--- config.mk ---
export PLATFORM = ihp-sg13g2
export DESIGN_NAME = atm_session_controller
export DESIGN_NICKNAME = d
export VERILOG_FILES = /design/src/rtl/atm_pkg.sv /design/src/rtl/atm_account_store.sv /design/src/rtl/atm_session_controller.sv
export SDC_FILE = /design/constraint.sdc
export NUM_CORES = 1
export LEC_CHECK = 0
export BUFFER_PORTS_ARGS = -buffer_cell sg13g2_buf_2
export CAP_MARGIN = 30
export CORE_MARGIN = 24
export CORE_UTILIZATION = 45
export DETAILED_ROUTE_END_ITERATION = 8
export PLACE_DENSITY = 0.6
export SLEW_MARGIN = 20
export SYNTH_ARGS = -nofsm -noshare
export SYNTH_HDL_FRONTEND = slang
export SYNTH_SLANG_ARGS = --single-unit
--- constraint.sdc ---
create_clock -name clk -period 4.3 [get_ports clk]
set_input_delay 0.86 -clock clk [delete_from_list [all_inputs] [get_ports clk]]
set_output_delay 0.86 -clock clk [all_outputs]
set_load 0.02 [all_outputs]
--- src/rtl/atm_pkg.sv ---
// Shared encodings for the ATM session controller and the display side.
// Holds the FSM state type, request op codes and response status codes,
// plus a small helper that tells whether an op code is a defined operation.
package atm_pkg;

  typedef enum logic [2:0] {
    ST_IDLE = 3'd0,
    ST_AUTH = 3'd1,
    ST_MENU = 3'd2,
    ST_EXEC = 3'd3
  } state_e;

  localparam logic [2:0] OP_LOGIN      = 3'd0;
  localparam logic [2:0] OP_BALANCE    = 3'd1;
  localparam logic [2:0] OP_WITHDRAW   = 3'd2;
  localparam logic [2:0] OP_DEPOSIT    = 3'd3;
  localparam logic [2:0] OP_CHANGE_PIN = 3'd4;
  localparam logic [2:0] OP_EXIT       = 3'd5;

  localparam logic [2:0] RSP_OK      = 3'd0;
  localparam logic [2:0] RSP_PIN     = 3'd1;
  localparam logic [2:0] RSP_LOCKED  = 3'd2;
  localparam logic [2:0] RSP_NO_ACC  = 3'd3;
  localparam logic [2:0] RSP_FUNDS   = 3'd4;
  localparam logic [2:0] RSP_AMOUNT  = 3'd5;
  localparam logic [2:0] RSP_SEQ     = 3'd6;
  localparam logic [2:0] RSP_TIMEOUT = 3'd7;

  // Op codes 6 and 7 are reserved and answered with RSP_SEQ.
  function automatic logic op_defined(input logic [2:0] op_code);
    return (op_code <= OP_EXIT);
  endfunction

endpackage

--- src/rtl/atm_account_store.sv ---
// Per-account register file: balance, PIN, lock bit and consecutive-fail counter.
// One combinational read port and one synchronous write port (all fields of one
// account written together). Out-of-range indices read as zero and ignore writes.
// Ports:
//   clk, rst_n        clock, async active-low reset (restores initial contents)
//   rd_idx            read account index; rd_bal/rd_pin/rd_lock/rd_fail read data
//   wr_en, wr_idx     write strobe and account index
//   wr_bal/wr_pin/wr_lock/wr_fail  write data
module atm_account_store
  import atm_pkg::*;
#(
  parameter int NUM_ACCOUNTS = 10,
  parameter int ACC_W        = 4,
  parameter int BAL_W        = 16,
  parameter int PIN_W        = 16,
  parameter int FAIL_W       = 2,
  parameter int INIT_BALANCE = 500,
  parameter int INIT_PIN     = 1234
) (
  input  logic              clk,
  input  logic              rst_n,
  input  logic [ACC_W-1:0]  rd_idx,
  output logic [BAL_W-1:0]  rd_bal,
  output logic [PIN_W-1:0]  rd_pin,
  output logic              rd_lock,
  output logic [FAIL_W-1:0] rd_fail,
  input  logic              wr_en,
  input  logic [ACC_W-1:0]  wr_idx,
  input  logic [BAL_W-1:0]  wr_bal,
  input  logic [PIN_W-1:0]  wr_pin,
  input  logic              wr_lock,
  input  logic [FAIL_W-1:0] wr_fail
);

  localparam logic [BAL_W-1:0] INIT_BAL_L = BAL_W'(INIT_BALANCE);
  localparam logic [PIN_W-1:0] INIT_PIN_L = PIN_W'(INIT_PIN);

  logic [BAL_W-1:0]  bal_r  [NUM_ACCOUNTS];
  logic [PIN_W-1:0]  pin_r  [NUM_ACCOUNTS];
  logic              lock_r [NUM_ACCOUNTS];
  logic [FAIL_W-1:0] fail_r [NUM_ACCOUNTS];

  logic rd_ok_s;
  logic wr_ok_s;

  assign rd_ok_s = (int'(rd_idx) < NUM_ACCOUNTS);
  assign wr_ok_s = (int'(wr_idx) < NUM_ACCOUNTS);

  // Read mux; an invalid index returns an all-zero record.
  always_comb begin
    rd_bal  = {BAL_W{1'b0}};
    rd_pin  = {PIN_W{1'b0}};
    rd_lock = 1'b0;
    rd_fail = {FAIL_W{1'b0}};
    if (rd_ok_s) begin
      rd_bal  = bal_r[rd_idx];
      rd_pin  = pin_r[rd_idx];
      rd_lock = lock_r[rd_idx];
      rd_fail = fail_r[rd_idx];
    end else begin
      rd_bal  = {BAL_W{1'b0}};
    end
  end

  // Storage registers; reset restores every account to its initial record.
  always_ff @(posedge clk or negedge rst_n) begin
    if (!rst_n) begin
      for (int i = 0; i < NUM_ACCOUNTS; i++) begin
        bal_r[i]  <= INIT_BAL_L;
        pin_r[i]  <= INIT_PIN_L;
        lock_r[i] <= 1'b0;
        fail_r[i] <= {FAIL_W{1'b0}};
      end
    end else if (wr_en && wr_ok_s) begin
      bal_r[wr_idx]  <= wr_bal;
      pin_r[wr_idx]  <= wr_pin;
      lock_r[wr_idx] <= wr_lock;
      fail_r[wr_idx] <= wr_fail;
    end
  end

endmodule

--- src/rtl/atm_session_controller.sv ---
// ATM session controller: login FSM with PIN retry lockout, one operation per
// accepted request, session timeout and card-removal handling.
// Ports:
//   clk, rst_n   clock, async active-low reset
//   card_in      card present level
//   req_valid/req_ready  request handshake; op, acc_num, pin, amount request payload
//   rsp_valid    one-cycle response pulse with rsp_status and balance
//   state        current FSM state (IDLE/AUTH/MENU/EXEC)
// Timing: a request accepted at cycle N moves to AUTH/EXEC at N+1 and the
// response appears at N+2 together with the follow-on state. Sequencing
// errors (SEQ) are answered one cycle after acceptance without leaving state.
module atm_session_controller
  import atm_pkg::*;
#(
  parameter int NUM_ACCOUNTS   = 10,
  parameter int BAL_W          = 16,
  parameter int PIN_W          = 16,
  parameter int INIT_BALANCE   = 500,
  parameter int INIT_PIN       = 1234,
  parameter int MAX_PIN_TRIES  = 3,
  parameter int TIMEOUT_CYCLES = 1000,
  parameter int ACC_W          = (NUM_ACCOUNTS > 1) ? $clog2(NUM_ACCOUNTS) : 1
) (
  input  logic             clk,
  input  logic             rst_n,
  input  logic             card_in,
  input  logic             req_valid,
  output logic             req_ready,
  input  logic [2:0]       op,
  input  logic [ACC_W-1:0] acc_num,
  input  logic [PIN_W-1:0] pin,
  input  logic [BAL_W-1:0] amount,
  output logic             rsp_valid,
  output logic [2:0]       rsp_status,
  output logic [BAL_W-1:0] balance,
  output logic [2:0]       state
);

  localparam int FAIL_W = $clog2(MAX_PIN_TRIES + 1);
  localparam int TMO_W  = $clog2(TIMEOUT_CYCLES + 1);
  localparam logic [FAIL_W-1:0] MAX_FAIL_L = FAIL_W'(MAX_PIN_TRIES);
  localparam logic [TMO_W-1:0]  TMO_LAST_L = TMO_W'(TIMEOUT_CYCLES - 1);

  state_e            state_r;
  logic              rdy_en_r;
  logic              rsp_valid_r;
  logic [2:0]        rsp_status_r;
  logic [BAL_W-1:0]  balance_r;
  logic [ACC_W-1:0]  acc_r;
  logic [2:0]        op_r;
  logic [PIN_W-1:0]  pin_r;
  logic [BAL_W-1:0]  amt_r;
  logic [TMO_W-1:0]  tmo_r;

  logic              accept_s;
  logic              acc_ok_s;
  logic [BAL_W-1:0]  st_bal_s;
  logic [PIN_W-1:0]  st_pin_s;
  logic              st_lock_s;
  logic [FAIL_W-1:0] st_fail_s;
  logic              wr_en_s;
  logic [BAL_W-1:0]  wr_bal_s;
  logic [PIN_W-1:0]  wr_pin_s;
  logic              wr_lock_s;
  logic [FAIL_W-1:0] wr_fail_s;
  logic [2:0]        res_status_s;
  logic [BAL_W-1:0]  res_bal_s;
  logic [BAL_W:0]    sum_s;

  // rdy_en_r keeps req_ready low while reset is applied, whatever card_in does.
  assign req_ready  = rdy_en_r && ((state_r == ST_IDLE && card_in) || state_r == ST_MENU);
  assign accept_s   = req_valid && req_ready;
  assign acc_ok_s   = (int'(acc_r) < NUM_ACCOUNTS);
  assign sum_s      = {1'b0, st_bal_s} + {1'b0, amt_r};
  assign rsp_valid  = rsp_valid_r;
  assign rsp_status = rsp_status_r;
  assign balance    = balance_r;
  assign state      = state_r;

  atm_account_store #(
    .NUM_ACCOUNTS (NUM_ACCOUNTS),
    .ACC_W        (ACC_W),
    .BAL_W        (BAL_W),
    .PIN_W        (PIN_W),
    .FAIL_W       (FAIL_W),
    .INIT_BALANCE (INIT_BALANCE),
    .INIT_PIN     (INIT_PIN)
  ) u_store (
    .clk     (clk),
    .rst_n   (rst_n),
    .rd_idx  (acc_r),
    .rd_bal  (st_bal_s),
    .rd_pin  (st_pin_s),
    .rd_lock (st_lock_s),
    .rd_fail (st_fail_s),
    .wr_en   (wr_en_s),
    .wr_idx  (acc_r),
    .wr_bal  (wr_bal_s),
    .wr_pin  (wr_pin_s),
    .wr_lock (wr_lock_s),
    .wr_fail (wr_fail_s)
  );

  // Result of the AUTH / EXEC cycle and the matching store write-back.
  always_comb begin
    wr_en_s      = 1'b0;
    wr_bal_s     = st_bal_s;
    wr_pin_s     = st_pin_s;
    wr_lock_s    = st_lock_s;
    wr_fail_s    = st_fail_s;
    res_status_s = RSP_SEQ;
    res_bal_s    = st_bal_s;
    case (state_r)
      ST_AUTH: begin
        if (!acc_ok_s) begin
          res_status_s = RSP_NO_ACC;
        end else if (st_lock_s) begin
          // Locked accounts leave the fail counter untouched.
          res_status_s = RSP_LOCKED;
        end else if (pin_r != st_pin_s) begin
          res_status_s = RSP_PIN;
          wr_en_s      = 1'b1;
          wr_fail_s    = st_fail_s + FAIL_W'(1);
          wr_lock_s    = (wr_fail_s == MAX_FAIL_L);
        end else begin
          res_status_s = RSP_OK;
          wr_en_s      = 1'b1;
          wr_fail_s    = {FAIL_W{1'b0}};
        end
      end
      ST_EXEC: begin
        case (op_r)
          OP_BALANCE: res_status_s = RSP_OK;
          OP_WITHDRAW: begin
            if (amt_r == {BAL_W{1'b0}}) begin
              res_status_s = RSP_AMOUNT;
            end else if (amt_r > st_bal_s) begin
              res_status_s = RSP_FUNDS;
            end else begin
              res_status_s = RSP_OK;
              wr_en_s      = 1'b1;
              wr_bal_s     = st_bal_s - amt_r;
              res_bal_s    = wr_bal_s;
            end
          end
          OP_DEPOSIT: begin
            // A carry out of BAL_W means the balance cannot represent the sum.
            if (amt_r == {BAL_W{1'b0}} || sum_s[BAL_W]) begin
              res_status_s = RSP_AMOUNT;
            end else begin
              res_status_s = RSP_OK;
              wr_en_s      = 1'b1;
              wr_bal_s     = sum_s[BAL_W-1:0];
              res_bal_s    = wr_bal_s;
            end
          end
          OP_CHANGE_PIN: begin
            res_status_s = RSP_OK;
            wr_en_s      = 1'b1;
            wr_pin_s     = pin_r;
          end
          OP_EXIT: res_status_s = RSP_OK;
          default: res_status_s = RSP_SEQ;
        endcase
      end
      default: res_status_s = RSP_SEQ;
    endcase
  end

  // Session FSM with registered response, balance and timeout counter.
  always_ff @(posedge clk or negedge rst_n) begin
    if (!rst_n) begin
      state_r      <= ST_IDLE;
      rdy_en_r     <= 1'b0;
      rsp_valid_r  <= 1'b0;
      rsp_status_r <= 3'd0;
      balance_r    <= {BAL_W{1'b0}};
      acc_r        <= {ACC_W{1'b0}};
      op_r         <= 3'd0;
      pin_r        <= {PIN_W{1'b0}};
      amt_r        <= {BAL_W{1'b0}};
      tmo_r        <= {TMO_W{1'b0}};
    end else begin
      rdy_en_r    <= 1'b1;
      rsp_valid_r <= 1'b0;
      case (state_r)
        ST_IDLE: begin
          tmo_r     <= {TMO_W{1'b0}};
          balance_r <= {BAL_W{1'b0}};
          if (accept_s) begin
            if (op == OP_LOGIN) begin
              acc_r   <= acc_num;
              pin_r   <= pin;
              state_r <= ST_AUTH;
            end else begin
              rsp_valid_r  <= 1'b1;
              rsp_status_r <= RSP_SEQ;
            end
          end
        end
        ST_AUTH: begin
          rsp_valid_r  <= 1'b1;
          rsp_status_r <= res_status_s;
          if (res_status_s == RSP_OK && card_in) begin
            state_r   <= ST_MENU;
            balance_r <= res_bal_s;
          end else begin
            state_r   <= ST_IDLE;
            balance_r <= {BAL_W{1'b0}};
          end
        end
        ST_MENU: begin
          // An accept in the same cycle as timeout expiry wins and clears the counter.
          if (accept_s) begin
            tmo_r <= {TMO_W{1'b0}};
            if (op == OP_LOGIN || !op_defined(op)) begin
              rsp_valid_r  <= 1'b1;
              rsp_status_r <= RSP_SEQ;
            end else begin
              op_r    <= op;
              pin_r   <= pin;
              amt_r   <= amount;
              state_r <= ST_EXEC;
            end
          end else if (!card_in) begin
            state_r   <= ST_IDLE;
            balance_r <= {BAL_W{1'b0}};
            tmo_r     <= {TMO_W{1'b0}};
          end else if (tmo_r == TMO_LAST_L) begin
            rsp_valid_r  <= 1'b1;
            rsp_status_r <= RSP_TIMEOUT;
            state_r      <= ST_IDLE;
            balance_r    <= {BAL_W{1'b0}};
            tmo_r        <= {TMO_W{1'b0}};
          end else begin
            tmo_r <= tmo_r + TMO_W'(1);
          end
        end
        ST_EXEC: begin
          rsp_valid_r  <= 1'b1;
          rsp_status_r <= res_status_s;
          if (op_r == OP_EXIT || !card_in) begin
            state_r   <= ST_IDLE;
            balance_r <= {BAL_W{1'b0}};
          end else begin
            state_r   <= ST_MENU;
            balance_r <= res_bal_s;
          end
        end
        default: begin
          state_r   <= ST_IDLE;
          balance_r <= {BAL_W{1'b0}};
        end
      endcase
    end
  end

endmodule

# Word-level counts from Yosys, hierarchy flattened
# Index checks and enable logic that the tools add are counted.
# W data, S select, Z words.
# op_classes
n_addsub	4
n_lt_le_gt_ge	5
n_eq_ne	23
muxes	94
bitwise	2
reduce_logical	26
# op_table
cell	n
$mux W16	22
$bwmux W160	2
$bmux W16 S4	2
$demux W16 S4	1
$pmux W16 S2	2
$pmux W16 S3	1
$mux W3	15
$mux W10	3
$mux W2	12
$bwmux W20	1
$mux W1	20
$pmux W10 S2	1
$pmux W3 S3	2
$add A16 B16 Y17	1
$gt A16 B16 Y1	1
$logic_not A16 Y1	1
$ne A16 B16 Y1	1
$sub A16 B16 Y16	1
$eq A3 B2 Y1 const B	4
$pmux W3 S4	1
$add A10 B1 Y10 const B	1
$bwmux W10	1
$eq A10 B10 Y1 const B	1
$ne A2 B2 Y1 const B	5
34 further kinds	52
# word_totals
register_bits	423
in_bits	43
out_inout_bits	24
wordCells	204

# Depth between registers and ports, before layout
# Gate-level depths: netlist of run 1.
# depth
depth_word	14
mapped_depth	25
ltp_nobuf	14

# By module
# A second synthesis of run 1 with hierarchy kept.
# hier_totals
cells_unflattened	2061
area_unflattened_um2	41154.8
# modules_own_cells
module	n_inst	cells_per_inst	area_each_um2	seq_area_each_um2
atm_account_store	1	1333	30768.6	17146.1
atm_session_controller	1	728	10386.2	3527.2

# Least setup slack after synthesis of run 1
# OpenSTA, ideal clock, no wires.
# synth_path
path_type	flip-flop to flip-flop
from	register acc_r[0]
to	register u_store.bal_r[109] (netlist bit)
setup_ns	0.122
t_arrival_ns	2.509
required_ns	4.178
path_slack_ns	1.669
stages_incl_launch_ff	21
n_path_buf	6
period_less_slack_ns	2.631
path_cell_list	dfrbpq_1 buf_8 buf_16 buf_16 mux2_1 and3_1 a221oi_1 a21oi_1 a221oi_1 buf_4 nor2_2 a221oi_1 buf_4 a21oi_2 a221oi_1 mux2_1 nor4_2 nor2_1 or3_1 buf_8 mux2_1
# synth_via
elab_chain_cells	11
word_cells_on_any_way	33
cone_classes	2 x add/sub; 4 x order compare; 23 x mux; 1 x bitwise; 3 x reduce/logical
# synth_lines
item	line_no	rtl
from (decl)	atm_session_controller.sv:49	logic [ACC_W-1:0] acc_r;
from (signal assigned)	atm_session_controller.sv:178	acc_r <= {ACC_W{1'b0}};
from (signal assigned)	atm_session_controller.sv:192	acc_r <= acc_num;
$not A4 Y5 (implied by the code)	atm_account_store.sv:56, atm_account_store.sv:58, atm_account_store.sv:75	
$bmux W16 S4	atm_account_store.sv:56	rd_bal = bal_r[rd_idx];
$mux W16 (implied by the code) (2 in series)	atm_account_store.sv:56	
$mux W16	atm_account_store.sv:55	if (rd_ok_s) begin
$sub A16 B16 Y16, or another cell as far along	atm_session_controller.sv:142	wr_bal_s = st_bal_s - amt_r;
$mux W16, or another cell as far along	atm_session_controller.sv:137	end else if (amt_r > st_bal_s) begin
$mux W16, or another cell as far along	atm_session_controller.sv:135	if (amt_r == {BAL_W{1'b0}}) begin
$pmux W16 S2 or $pmux W1 S3 (tied branches)	atm_session_controller.sv:132	case (op_r)
$mux W16 or $pmux W1 S2 (tied branches)	atm_session_controller.sv:113	case (state_r)
$bwmux W160 or $logic_and A1 B1 Y1 (tied branches)	atm_account_store.sv:75, atm_account_store.sv:74	
to (signal, indexed assignment)	atm_account_store.sv:75	bal_r[wr_idx] <= wr_bal;
to (decl)	atm_account_store.sv:38	logic [BAL_W-1:0] bal_r [NUM_ACCOUNTS];
# Several ways; a longest one is shown, not always the timed one. The select of a mux whose other input is x is not followed.
# A chain may end at the register's enable or synchronous reset.

# Worst setup path after layout of run 1
# layout_path
from	register acc_r[0]
to	register u_store.bal_r[123] (netlist bit)
# The elaborated chain is that of the path after synthesis.

==> flow_metrics.py, run 1 <==
metrics = {
    "floorplanning": {
        "rows": 80,
        "n_tap_cell": 0,
        "io_pins": 67,
        "core-area_sq_um": 92320,
        "die_w_um": 353.5,
        "die_area_sq_um": 125000,
        "start_util_pct": 45.50,
        "die_h_um": 353.5,
    },
    "synthesis": {
        "synth_common_cells": "dfrbpq_1, mux2_1, nor2_1",
        "synth_xor_area_share_pct": 1.141,
        "yosysWarnings": 1,
        "synth_nets": 2156,
        "synthCells": 2113,
        "synth_comb_area_leader": "multiplexers",
        "synth_area_leader_cell": "dfrbpq_1",
        "synthFlopType": "dfrbpq_1",
        "seq_area_frac_synth_pct": 49.22,
        "synthMuxAreaShare_pct": 20.56,
        "synth_area_sq_um": 42000,
        "synth_area_leaders": "dfrbpq_1, mux2_1, o21ai_1",
        "yosys.area_share.simple_pct": 11.79,
        "yosys.cell_count.top_type": "dfrbpq_1",
        "synth_compound_area_share_pct": 9.120,
        "ys_types": 40,
        "synth-seq-cells": 422,
        "syn_area_per_cell_sq_um": 19.88,
        "yosys.area.top_type_share_pct": 49.22,
    },
    "detailed_routing": {
        "vias": 16594,
        "drtIter0Drc": 934,
        "wl_per_cell_um": 38.64,
        "vias_per_cell": 7.249,
        "drc": 0,
        "ant_nets": 0,
        "drt-metal2-wl_mm": 43.86,
        "wl_metal3_mm": 41.39,
        "metal4WireLength_mm": 2.865,
        "dr.pass1.iters": 5,
        "finalWirelength_mm": 88.45,
        "highest_layer": "Metal5",
    },
    "placement": {
        "placed_cells": 2223,
        "place.port_buffers": 65,
        "post-place-ws_ns": 0.3868,
        "place_area_sq_um": 41810,
        "dp_hpwl_mm": 68.51,
        "routabilityCongestion": 0.5235,
    },
    "clock_tree": {
        "numCtsBuffers": 62,
        "root_buffer": "buf_16",
        "h-tree-depth": 3,
        "cts.path.max_buffers": 3,
        "clock-sinks": 422,
        "post_cts_resized": 0,
        "cts_tree": "done",
        "cts.clk_slew.worst_paths_ns": 0.03,
        "holdBufCountCts": 0,
        "cts_setup_buffers": 0,
        "clk_latency_ns": 0.29,
    },
    "timing": {
        "period_share_pct": 93.71,
        "layout_setup_ws_ns": 0.2703,
        "fanout_violations": 0,
        "final_max_slew_viol_count": 0,
        "fin_setup_tns_ns": 0,
        "skew_ns": 0.01077,
        "clock.fmax_ghz": 0.2482,
        "worst_pin_slew_ns": 0.5747,
        "max-slew-margin-rel_pct": 77.08,
        "finalHoldViolCount": 0,
        "fin_crit_ns": 4.030,
        "rsz0062_at_grt": "false",
        "setup_viol": 0,
    },
    "grt": {
        "antenna_found_initial": 0,
        "gr-usage-all-layers_pct": 9.058,
        "grt_pass1_wl_mm": 133.0,
        "grt-ovfl-total": 0,
        "grt_start_max_net_pins": 9,
        "grt_pass1_vias": 17635,
    },
    "power": {
        "power_frac_comb_pct": 14.9,
        "internal-power_uw": 8290,
        "seq_power_share_pct": 53.0,
        "switching_share_pct": 21.05,
        "p_switching_uw": 2212,
        "leakagePower_uw": 3.248,
        "pwr_density_cell_nw_per_um2": 234.7,
        "power_frac_clock_pct": 32.1,
        "worst_ir_drop_vdd_mv": 2.984,
    },
    "layout": {
        "area_growth_pct": 6.592,
        "final-instance-count-excl-fill": 2289,
        "fin_area_sq_um": 44770,
        "drive_above_1_share_pct": 9.218,
        "fin_nets": 2330,
        "n_antenna_cell": 0,
        "utilization_pct": 48.49,
        "fillCellCount": 5143,
    },
    "setup_path": {
        "critPathRequiredTime_ns": 4.46,
        "end_kind": "flop",
        "path_max_fanout": 8,
        "rr_worst_depth": 19,
        "worstSetupStartpointType": "flop",
        "cp.arrival_ns": 4.19,
        "path_class": "reg -> reg",
    },
    "run": {
        "maxCapViolCount": 0,
    },
    "min_path": {
        "worst_hold_path_type": "reg -> reg",
        "holdPathStages": 2,
    },
    "status": {
        "status": "finished, final reports clean",
    },
}
[power groups by stage]
stage | Combinational (uW) | Sequential, uW | Clock [uW]
floorplan | 1220 | 5590 | 0
global route | 1700 | 5580 | 3520
global placement | 1530 | 5610 | 0
detailed placement | 1540 | 5610 | 0
finish | 1570 | 5570 | 3370
CTS | 1550 | 5570 | 3380
[through the flow]
| stage | total power, uW | hold slack (ns) |
|---|---|---|
| 3_3_place_gp | 7139 | 0.2735 |
| 5_1_grt | 10790 | 0.2955 |
| 6_report | 10510 | 0.2783 |
| 3_5_place_dp | 7151 | 0.2777 |
| 2_1_floorplan | 6810 | 0.2623 |
| 4_1_cts | 10500 | 0.2848 |
[worst max-delay path, cell delays in order, from the launching register on]
cell	delay, ns
dfrbpq_1	0.22
buf_1	0.19
buf_2	0.19
buf_1	0.21
mux2_1	0.21
mux2_1	0.14
nand4_1	0.11
a221oi_1	0.40
or4_1	0.27
o21ai_1	0.11
a22oi_1	0.17
o21ai_1	0.11
buf_1	0.14
nor3_2	0.24
and2_1	0.26
nand3_1	0.13
and4_1	0.11
a21oi_1	0.36
buf_1	0.20
mux2_1	0.13
[state kept, by name (all words and copies together), names as in the netlist]
register        cells
u_store.fail_r     20
u_store.bal_r     160
op_r                3
u_store.lock_r     10
rsp_valid           1
state               2
acc_r               4
balance            16
rdy_en_r            1
pin_r              16
tmo_r              10
u_store.pin_r     160
rsp_status          3
amt_r              16
[final cells by class]
cell class              count  area (sq um)  area share, %
clock buffers              65          2948          6.586
clock inverters             1         7.258        0.01621
inverters                  64         355.6         0.7944
multi-input cells        1393         17900          39.98
flip-flops and latches    422         20670          46.18
tie cells                   2         14.52        0.03242
repair buffers            342          2870          6.412
[layer usage]
| metal | track usage [%] | vias to the layer above |
|---|---|---|
| Metal5 | 0.08641 | - |
| Metal4 | 0.4950 | 18 |
| Metal3 | 15.35 | 391 |
| Metal2 | 20.84 | 8016 |
| Metal1 | - | 8169 |
[layout by cell type (no fill, tap or decap), types with 9 or more instances in the layout]
master and instances:
buf_16 65, and2_1 46, a21oi_2 9, buf_2 90, and3_1 15, o21ai_1 124, mux2_1 415, xnor2_1 28
a221oi_1 57, nor4_1 13, nand3_1 27, a22oi_1 43, dfrbpq_1 422, nor2b_1 13, inv_1 60, nand4_1 19
mux4_1 29, nand2_1 125, or2_1 18, nand2b_1 43, nor3_1 38, or3_1 14, nor2_1 137, or4_1 9
a21o_1 33, nor2_2 12, buf_8 12, buf_1 236, a21oi_1 95
[final timing paths]
kind / start / endpoint / slack, ns
setup reg to reg: acc_r[0]$_DFFE_PN0P_ / u_store.bal_r[123]$_DFFE_PN0P_ / 0.27
min in group asynchronous: rst_n / u_store.pin_r[38]$_DFFE_PN1P_ / 0.86
max in group asynchronous: rst_n / u_store.pin_r[112]$_DFFE_PN0P_ / 2.24
setup / recovery: acc_r[0]$_DFFE_PN0P_ / u_store.bal_r[123]$_DFFE_PN0P_ / 0.27
hold / removal: balance[6]$_DFFE_PN0P_ / balance[6]$_DFFE_PN0P_ / 0.28
hold reg to reg: balance[6]$_DFFE_PN0P_ / balance[6]$_DFFE_PN0P_ / 0.28
[logic make-up after synthesis]
logic type	after synthesis
other	2
and+or+nand+nor	555
xor gates and xnor gates	33
AOI/OAI and AO/OA	361
DFF	422
muxes	444
buffers and inverters	296
Power figures use the tool's default switching activity.
==> run 2: changes to the inputs <==
SYNTH_HIERARCHICAL = 1   (was unset)
==> run 2 against run 1 <==
Clock skew up 0.0019 ns; register-to-register slack better by 0.11 ns; utilization up 0.40 points; clock-buffer cell count unchanged; setup slack better by 0.11 ns; critical path type unchanged; largest power group unchanged.
==> flow_metrics.py, run 2 <==
metrics = {
    "setup_path": {
        "end_kind": "flop",
        "path_class": "reg -> reg",
        "r2r_start": "acc_r[2]$_DFFE_PN0P_",
        "cp.arrival_ns": 4.10,
        "rr_worst_depth": 19,
        "r2r_slack_ns": 0.38,
        "critPathRequiredTime_ns": 4.47,
        "worstSetupStartpointType": "flop",
        "r2r_end": "balance[13]$_DFFE_PN0P_",
        "path_max_fanout": 8,
    },
    "synthesis": {
        "synthCells": 2061,
        "yosysWarnings": 4,
        "synth_area_sq_um": 41160,
        "syn_area_per_cell_sq_um": 19.97,
        "synth_area_leader_cell": "dfrbpq_1",
        "yosys.cell_count.top_type": "dfrbpq_1",
        "synth_nets": 2104,
        "seq_area_frac_synth_pct": 50.23,
        "yosys.area.top_type_share_pct": 50.23,
        "synthFlopType": "dfrbpq_1",
        "synth_area_leaders": "dfrbpq_1, mux2_1, o21ai_1",
        "synth-seq-cells": 422,
        "synth_common_cells": "dfrbpq_1, mux2_1, o21ai_1",
        "ys_types": 41,
    },
    "detailed_routing": {
        "wl_metal3_mm": 37.52,
        "dr.pass1.iters": 5,
        "drt-metal2-wl_mm": 40.25,
        "finalWirelength_mm": 79.99,
        "wl_per_cell_um": 34.90,
        "drtIter0Drc": 808,
        "metal4WireLength_mm": 2.179,
        "vias": 16154,
        "vias_per_cell": 7.048,
        "drc": 0,
        "ant_nets": 0,
    },
    "floorplanning": {
        "n_tap_cell": 0,
        "die_area_sq_um": 122800,
        "start_util_pct": 45.58,
        "die_h_um": 350.4,
        "core-area_sq_um": 90300,
        "io_pins": 67,
        "rows": 79,
        "die_w_um": 350.4,
    },
    "layout": {
        "reg_top3": "u_store/bal_r (160), u_store/pin_r (160), u_store/fail_r (20)",
        "fillCellCount": 4962,
        "final-instance-count-excl-fill": 2292,
        "area_growth_pct": 7.283,
        "fin_nets": 2333,
        "n_antenna_cell": 0,
        "final_cell_mix": "dfrbpq_1, mux2_1, buf_1, o21ai_1, nand2_1",
        "final_common_cell": "dfrbpq_1",
        "drive_above_1_share_pct": 8.770,
        "fin_area_sq_um": 44150,
    },
    "placement": {
        "routabilityCongestion": 0.5016,
        "placed_cells": 2218,
        "dp_hpwl_mm": 61.16,
        "place_area_sq_um": 41110,
        "place.port_buffers": 65,
    },
    "timing": {
        "rsz0062_at_grt": "false",
        "finalHoldViolCount": 0,
        "worst_pin_slew_ns": 0.8226,
        "skew_ns": 0.01266,
        "period_share_pct": 91.20,
        "fanout_violations": 0,
        "max-slew-margin-rel_pct": 67.19,
        "setup_viol": 0,
        "fin_setup_tns_ns": 0,
        "fin_crit_ns": 3.922,
        "final_max_slew_viol_count": 0,
        "clock.fmax_ghz": 0.2550,
    },
    "clock_tree": {
        "cts.path.max_buffers": 3,
        "numCtsBuffers": 62,
        "h-tree-depth": 3,
        "clock-sinks": 422,
        "cts.clk_slew.worst_paths_ns": 0.02,
        "holdBufCountCts": 0,
        "cts_tree": "done",
        "clk_latency_ns": 0.30,
        "root_buffer": "buf_16",
    },
    "power": {
        "power_frac_comb_pct": 15.2,
        "leakagePower_uw": 3.169,
        "power_frac_clock_pct": 31.8,
        "worst_ir_drop_vdd_mv": 7.361,
        "pwr_density_cell_nw_per_um2": 238.8,
        "seq_power_share_pct": 52.9,
        "switching_share_pct": 20.68,
        "p_switching_uw": 2181,
        "internal-power_uw": 8362,
    },
    "grt": {
        "grt_pass1_wl_mm": 122.0,
        "antenna_found_initial": 0,
        "grt_start_max_net_pins": 9,
        "grt_pass1_vias": 16977,
        "gr-usage-all-layers_pct": 8.403,
        "grt-ovfl-total": 0,
    },
    "min_path": {
        "hp-start": "u_store/pin_r[6]$_DFFE_PN1P_",
        "min_to": "u_store/pin_r[6]$_DFFE_PN1P_",
        "worst_hold_path_type": "reg -> reg",
        "holdPathStages": 2,
    },
    "status": {
        "status": "finished, final reports clean",
    },
    "run": {
        "maxCapViolCount": 0,
    },
}
==> run 2: power groups by stage <==
| stage | Sequential, uW | Combinational, uW | Clock [uW] |
|---|---|---|---|
| 4_1_cts | 5580 | 1600 | 3380 |
| 2_1_floorplan | 5590 | 1250 | 0 |
| 5_1_grt | 5590 | 1750 | 3520 |
| 3_5_place_dp | 5630 | 1590 | 0 |
| 3_3_place_gp | 5620 | 1570 | 0 |
| 6_report | 5580 | 1610 | 3360 |
==> run 2: critical path, cell delays in order (launching register included) <==
cell and delay [ns]:
dfrbpq_1 0.33, buf_1 0.21, buf_1 0.21, buf_1 0.33, buf_1 0.29, mux4_1 0.28
nor2_1 0.08, nor3_1 0.07, a21o_1 0.13, xnor2_1 0.08, nand4_1 0.19, nor4_1 0.19
buf_1 0.20, a22oi_1 0.11, nor2b_1 0.26, nand2_1 0.20, nor2_1 0.32, nand2_1 0.11
o21ai_1 0.10, a21o_1 0.09
==> run 2: layout make-up <==
type / count / area, sq um / share of cell area (%)
inverter: 34 / 185.1 / 0.4192
timing repair buffer: 369 / 3003 / 6.801
multi-input combinational: 1399 / 17320 / 39.23
tie: 2 / 14.52 / 0.03287
clock inverter: 1 / 7.258 / 0.01644
clock buffer: 65 / 2948 / 6.678
sequential: 422 / 20670 / 46.82
==> run 2: repair_timing <==
| action | in CTS | in global routing |
|---|---|---|
| endpoints found under the hold margin | 0 | 0 |
| setup buffers | 0 | 8 |
| setup endpoints to repair | 0 | 63 |
| gates resized for setup | 0 | 0 |
==> run 2: stage by stage <==
stage               hold slack (ns)  setup WS [ns]  power (uW)  utilization, %
floorplan                    0.2602          1.361        6838               -
global placement             0.2702         0.3425        7197           45.52
detailed placement           0.2732         0.2938        7217           45.52
CTS                          0.2801         0.2452       10560           48.79
global route                 0.2929        0.09598       10860           48.89
finish                       0.2791         0.3784       10550           48.89
==> run 2: logic make-up after synthesis <==
group / Yosys count / share of synthesized area (%)
flops: 422 / 50.23
other cells: 2 / 0.03527
simple gates: 564 / 11.77
buf+inv: 238 / 7.645
mux: 397 / 19.20
xor+xnor: 45 / 1.587
compound gates: 393 / 9.533
==> run 2: metal layers <==
| layer | part of all wire (%) | GRT usage [%] | vias up |
|---|---|---|---|
| Metal4 | 2.7 | 0.08287 | 9 |
| Metal5 | 0.049 | 0 | - |
| Metal3 | 47 | 14.26 | 349 |
| Metal2 | 50 | 19.77 | 7769 |
| Metal1 | - | - | 8027 |
==> run 2: worst max-delay path by stage <==
stage | slack, ns | end | startpoint
after floorplan | 1.36 | u_store/bal_r[34]$_DFFE_PN1P_ | acc_r[2]$_DFFE_PN0P_
after global placement | 0.34 | u_store/bal_r[47]$_DFFE_PN0P_ | acc_r[2]$_DFFE_PN0P_
after detailed placement | 0.29 | u_store/bal_r[35]$_DFFE_PN0P_ | acc_r[2]$_DFFE_PN0P_
after CTS | 0.25 | u_store/bal_r[35]$_DFFE_PN0P_ | acc_r[2]$_DFFE_PN0P_
after global routing | 0.1 | u_store/bal_r[146]$_DFFE_PN1P_ | acc_r[2]$_DFFE_PN0P_
final | 0.38 | balance[13]$_DFFE_PN0P_ | acc_r[2]$_DFFE_PN0P_
==> run 3: changes to the inputs <==
REMOVE_ABC_BUFFERS = 1   (was unset)
==> run 3 against run 2 <==
Critical path depth is 1 higher; wire length grew 1.5%; clock skew fell by 0.0037 ns; sequential share of layout area barely moved; clock-buffer cell count is the same; largest cell class unchanged; highest routed layer unchanged.
==> flow_metrics.py, run 3 (same netlist as run 2, synthesis figures left out) <==
metrics = {
    "status": {
        "status": "finished, final reports clean",
    },
    "floorplanning": {
        "core-area_sq_um": 90300,
        "die_h_um": 350.4,
        "start_util_pct": 45.58,
        "io_pins": 67,
        "rows": 79,
        "n_tap_cell": 0,
        "die_w_um": 350.4,
        "die_area_sq_um": 122800,
    },
    "setup_path": {
        "cp.arrival_ns": 4.14,
        "startpoint": "acc_r[2]$_DFFE_PN0P_",
        "crit_chain": "buf_8, buf_1, buf_1, nand2b_1, a21oi_1, nor4_1, a21o_1, xnor2_1, nor4_1, a221oi_1, buf_2, a22oi_1, o21ai_1, a21o_2, nand3_1, nand3b_1, nand2b_2, nor3_2, buf_1, mux2_1",
        "path_max_fanout": 8,
        "r2r_start": "acc_r[2]$_DFFE_PN0P_",
        "critPathRequiredTime_ns": 4.46,
        "path_class": "reg -> reg",
        "crit_slowest_cell": "nor3_2",
        "max_stage_delay_ns": 0.35,
        "end_kind": "flop",
        "worstSetupStartpointType": "flop",
        "crit_path_frequent_cell": "buf_1",
    },
    "grt": {
        "grt_start_max_net_pins": 9,
        "gr-usage-all-layers_pct": 8.546,
        "antenna_found_initial": 0,
        "grt_pass1_wl_mm": 124.1,
        "grt_pass1_vias": 17061,
        "grt-ovfl-total": 0,
    },
    "timing": {
        "clock.fmax_ghz": 0.2514,
        "skew_ns": 0.008995,
        "layout_setup_ws_ns": 0.3226,
        "finalHoldViolCount": 0,
        "fin_crit_ns": 3.977,
        "setup_viol": 0,
        "rsz0062_at_grt": "false",
        "final_max_slew_viol_count": 0,
        "fanout_violations": 0,
        "fin_setup_tns_ns": 0,
        "worst_pin_slew_ns": 0.9763,
        "period_share_pct": 92.50,
        "max-slew-margin-rel_pct": 61.06,
    },
    "run": {
        "maxCapViolCount": 0,
    },
    "detailed_routing": {
        "ant_nets": 0,
        "drtIter0Drc": 730,
        "wl_per_cell_um": 35.39,
        "vias": 15928,
        "dr.pass1.iters": 4,
        "finalWirelength_mm": 81.18,
        "vias_per_cell": 6.943,
        "drc": 0,
    },
    "power": {
        "worst_ir_drop_vdd_mv": 4.264,
        "leakagePower_uw": 3.170,
        "total_power_uw": 10540,
        "pwr_density_cell_nw_per_um2": 238.9,
    },
    "clock_tree": {
        "numCtsBuffers": 62,
        "cts.path.max_buffers": 3,
        "root_buffer": "buf_16",
        "holdBufCountCts": 0,
        "h-tree-depth": 3,
        "clk_latency_ns": 0.29,
        "cts_tree": "done",
        "cts.clk_slew.worst_paths_ns": 0.02,
        "clock-sinks": 422,
    },
    "layout": {
        "drive_above_1_share_pct": 9.067,
        "fin_nets": 2335,
        "final_cell_mix": "dfrbpq_1, mux2_1, buf_1, o21ai_1, nand2_1",
        "n_antenna_cell": 0,
        "area_growth_pct": 7.248,
        "final_common_cell": "dfrbpq_1",
        "fin_area_sq_um": 44140,
        "reg_top3": "u_store/bal_r (160), u_store/pin_r (160), u_store/fail_r (20)",
        "utilization_pct": 48.88,
    },
    "placement": {
        "dp_hpwl_mm": 61.60,
        "place_area_sq_um": 40970,
        "place.port_buffers": 65,
        "routabilityCongestion": 0.5031,
        "post-place-ws_ns": 0.1426,
    },
    "min_path": {
        "worst_hold_path_type": "reg -> reg",
        "hp-start": "u_store/pin_r[68]$_DFFE_PN1P_",
    },
}
[run 3: changes by cell type in the layout (fill, tap and decap cells not counted)]
cell    change
buf_1       -3
buf_8       -2
buf_4       -3
nor2_1      -2
buf_2      +10
nor2_2      +2
[run 3: layer usage]
metal   track usage [%]  vias up  wire length [um]
Metal4          0.09323        8              1517
Metal1                -     8025                 -
Metal5                0        -                35
Metal3            15.31      241             39550
Metal2            19.08     7654             40080
[run 3: worst paths after layout]
| path | slack, ns | depth (start not counted) | to |
|---|---|---|---|
| max | 0.32 | 20 | u_store/bal_r[143]$_DFFE_PN0P_ |
| min | 0.28 | 2 | u_store/pin_r[68]$_DFFE_PN1P_ |
| max reg2reg | 0.32 | 20 | u_store/bal_r[143]$_DFFE_PN0P_ |
| min reg2reg | 0.28 | 2 | u_store/pin_r[68]$_DFFE_PN1P_ |
| max in group asynchronous | 2.29 | 6 | u_store/lock_r[7]$_DFFE_PN0P_ |
| min in group asynchronous | 0.84 | 1 | u_store/bal_r[5]$_DFFE_PN1P_ |
[run 3: worst max-delay path: cells and delay by family (launching register included)]
kind | cells | cell delay [ns]
simple gates | 7 | 1.34
buf+inv | 5 | 0.88
xor+xnor | 1 | 0.19
flops | 1 | 0.29
mux | 1 | 0.20
compound gates | 6 | 0.94
[run 3: timing repair]
action | CTS | global route
setup endpoints to repair | 0 | 201
setup buffers | 0 | 19
resized for setup | 0 | 4
[run 3: metrics by stage]
| stage | instances | hold WS [ns] |
|---|---|---|
| after detailed placement | 2209 | 0.2743 |
| after global routing | 2294 | 0.2899 |
| after floorplan | 1857 | 0.2604 |
| after CTS | 2275 | 0.2812 |
| after global placement | 2209 | 0.2701 |
| final | 2294 | 0.2820 |
[run 3: cell type report]
type,count,area [sq um]
fillers,4963,46160
flip-flops and latches,422,20670
multi-input cells,1399,17330
repair buffers,371,2981
clock buffers,65,2948
inverters,34,185.1
tie cells,2,14.52
clock inverters,1,7.258
[run 3: power by group]
group	internal, uW	switching [uW]
combinational	663	935
sequential	5500	80.0
clock	2200	1160
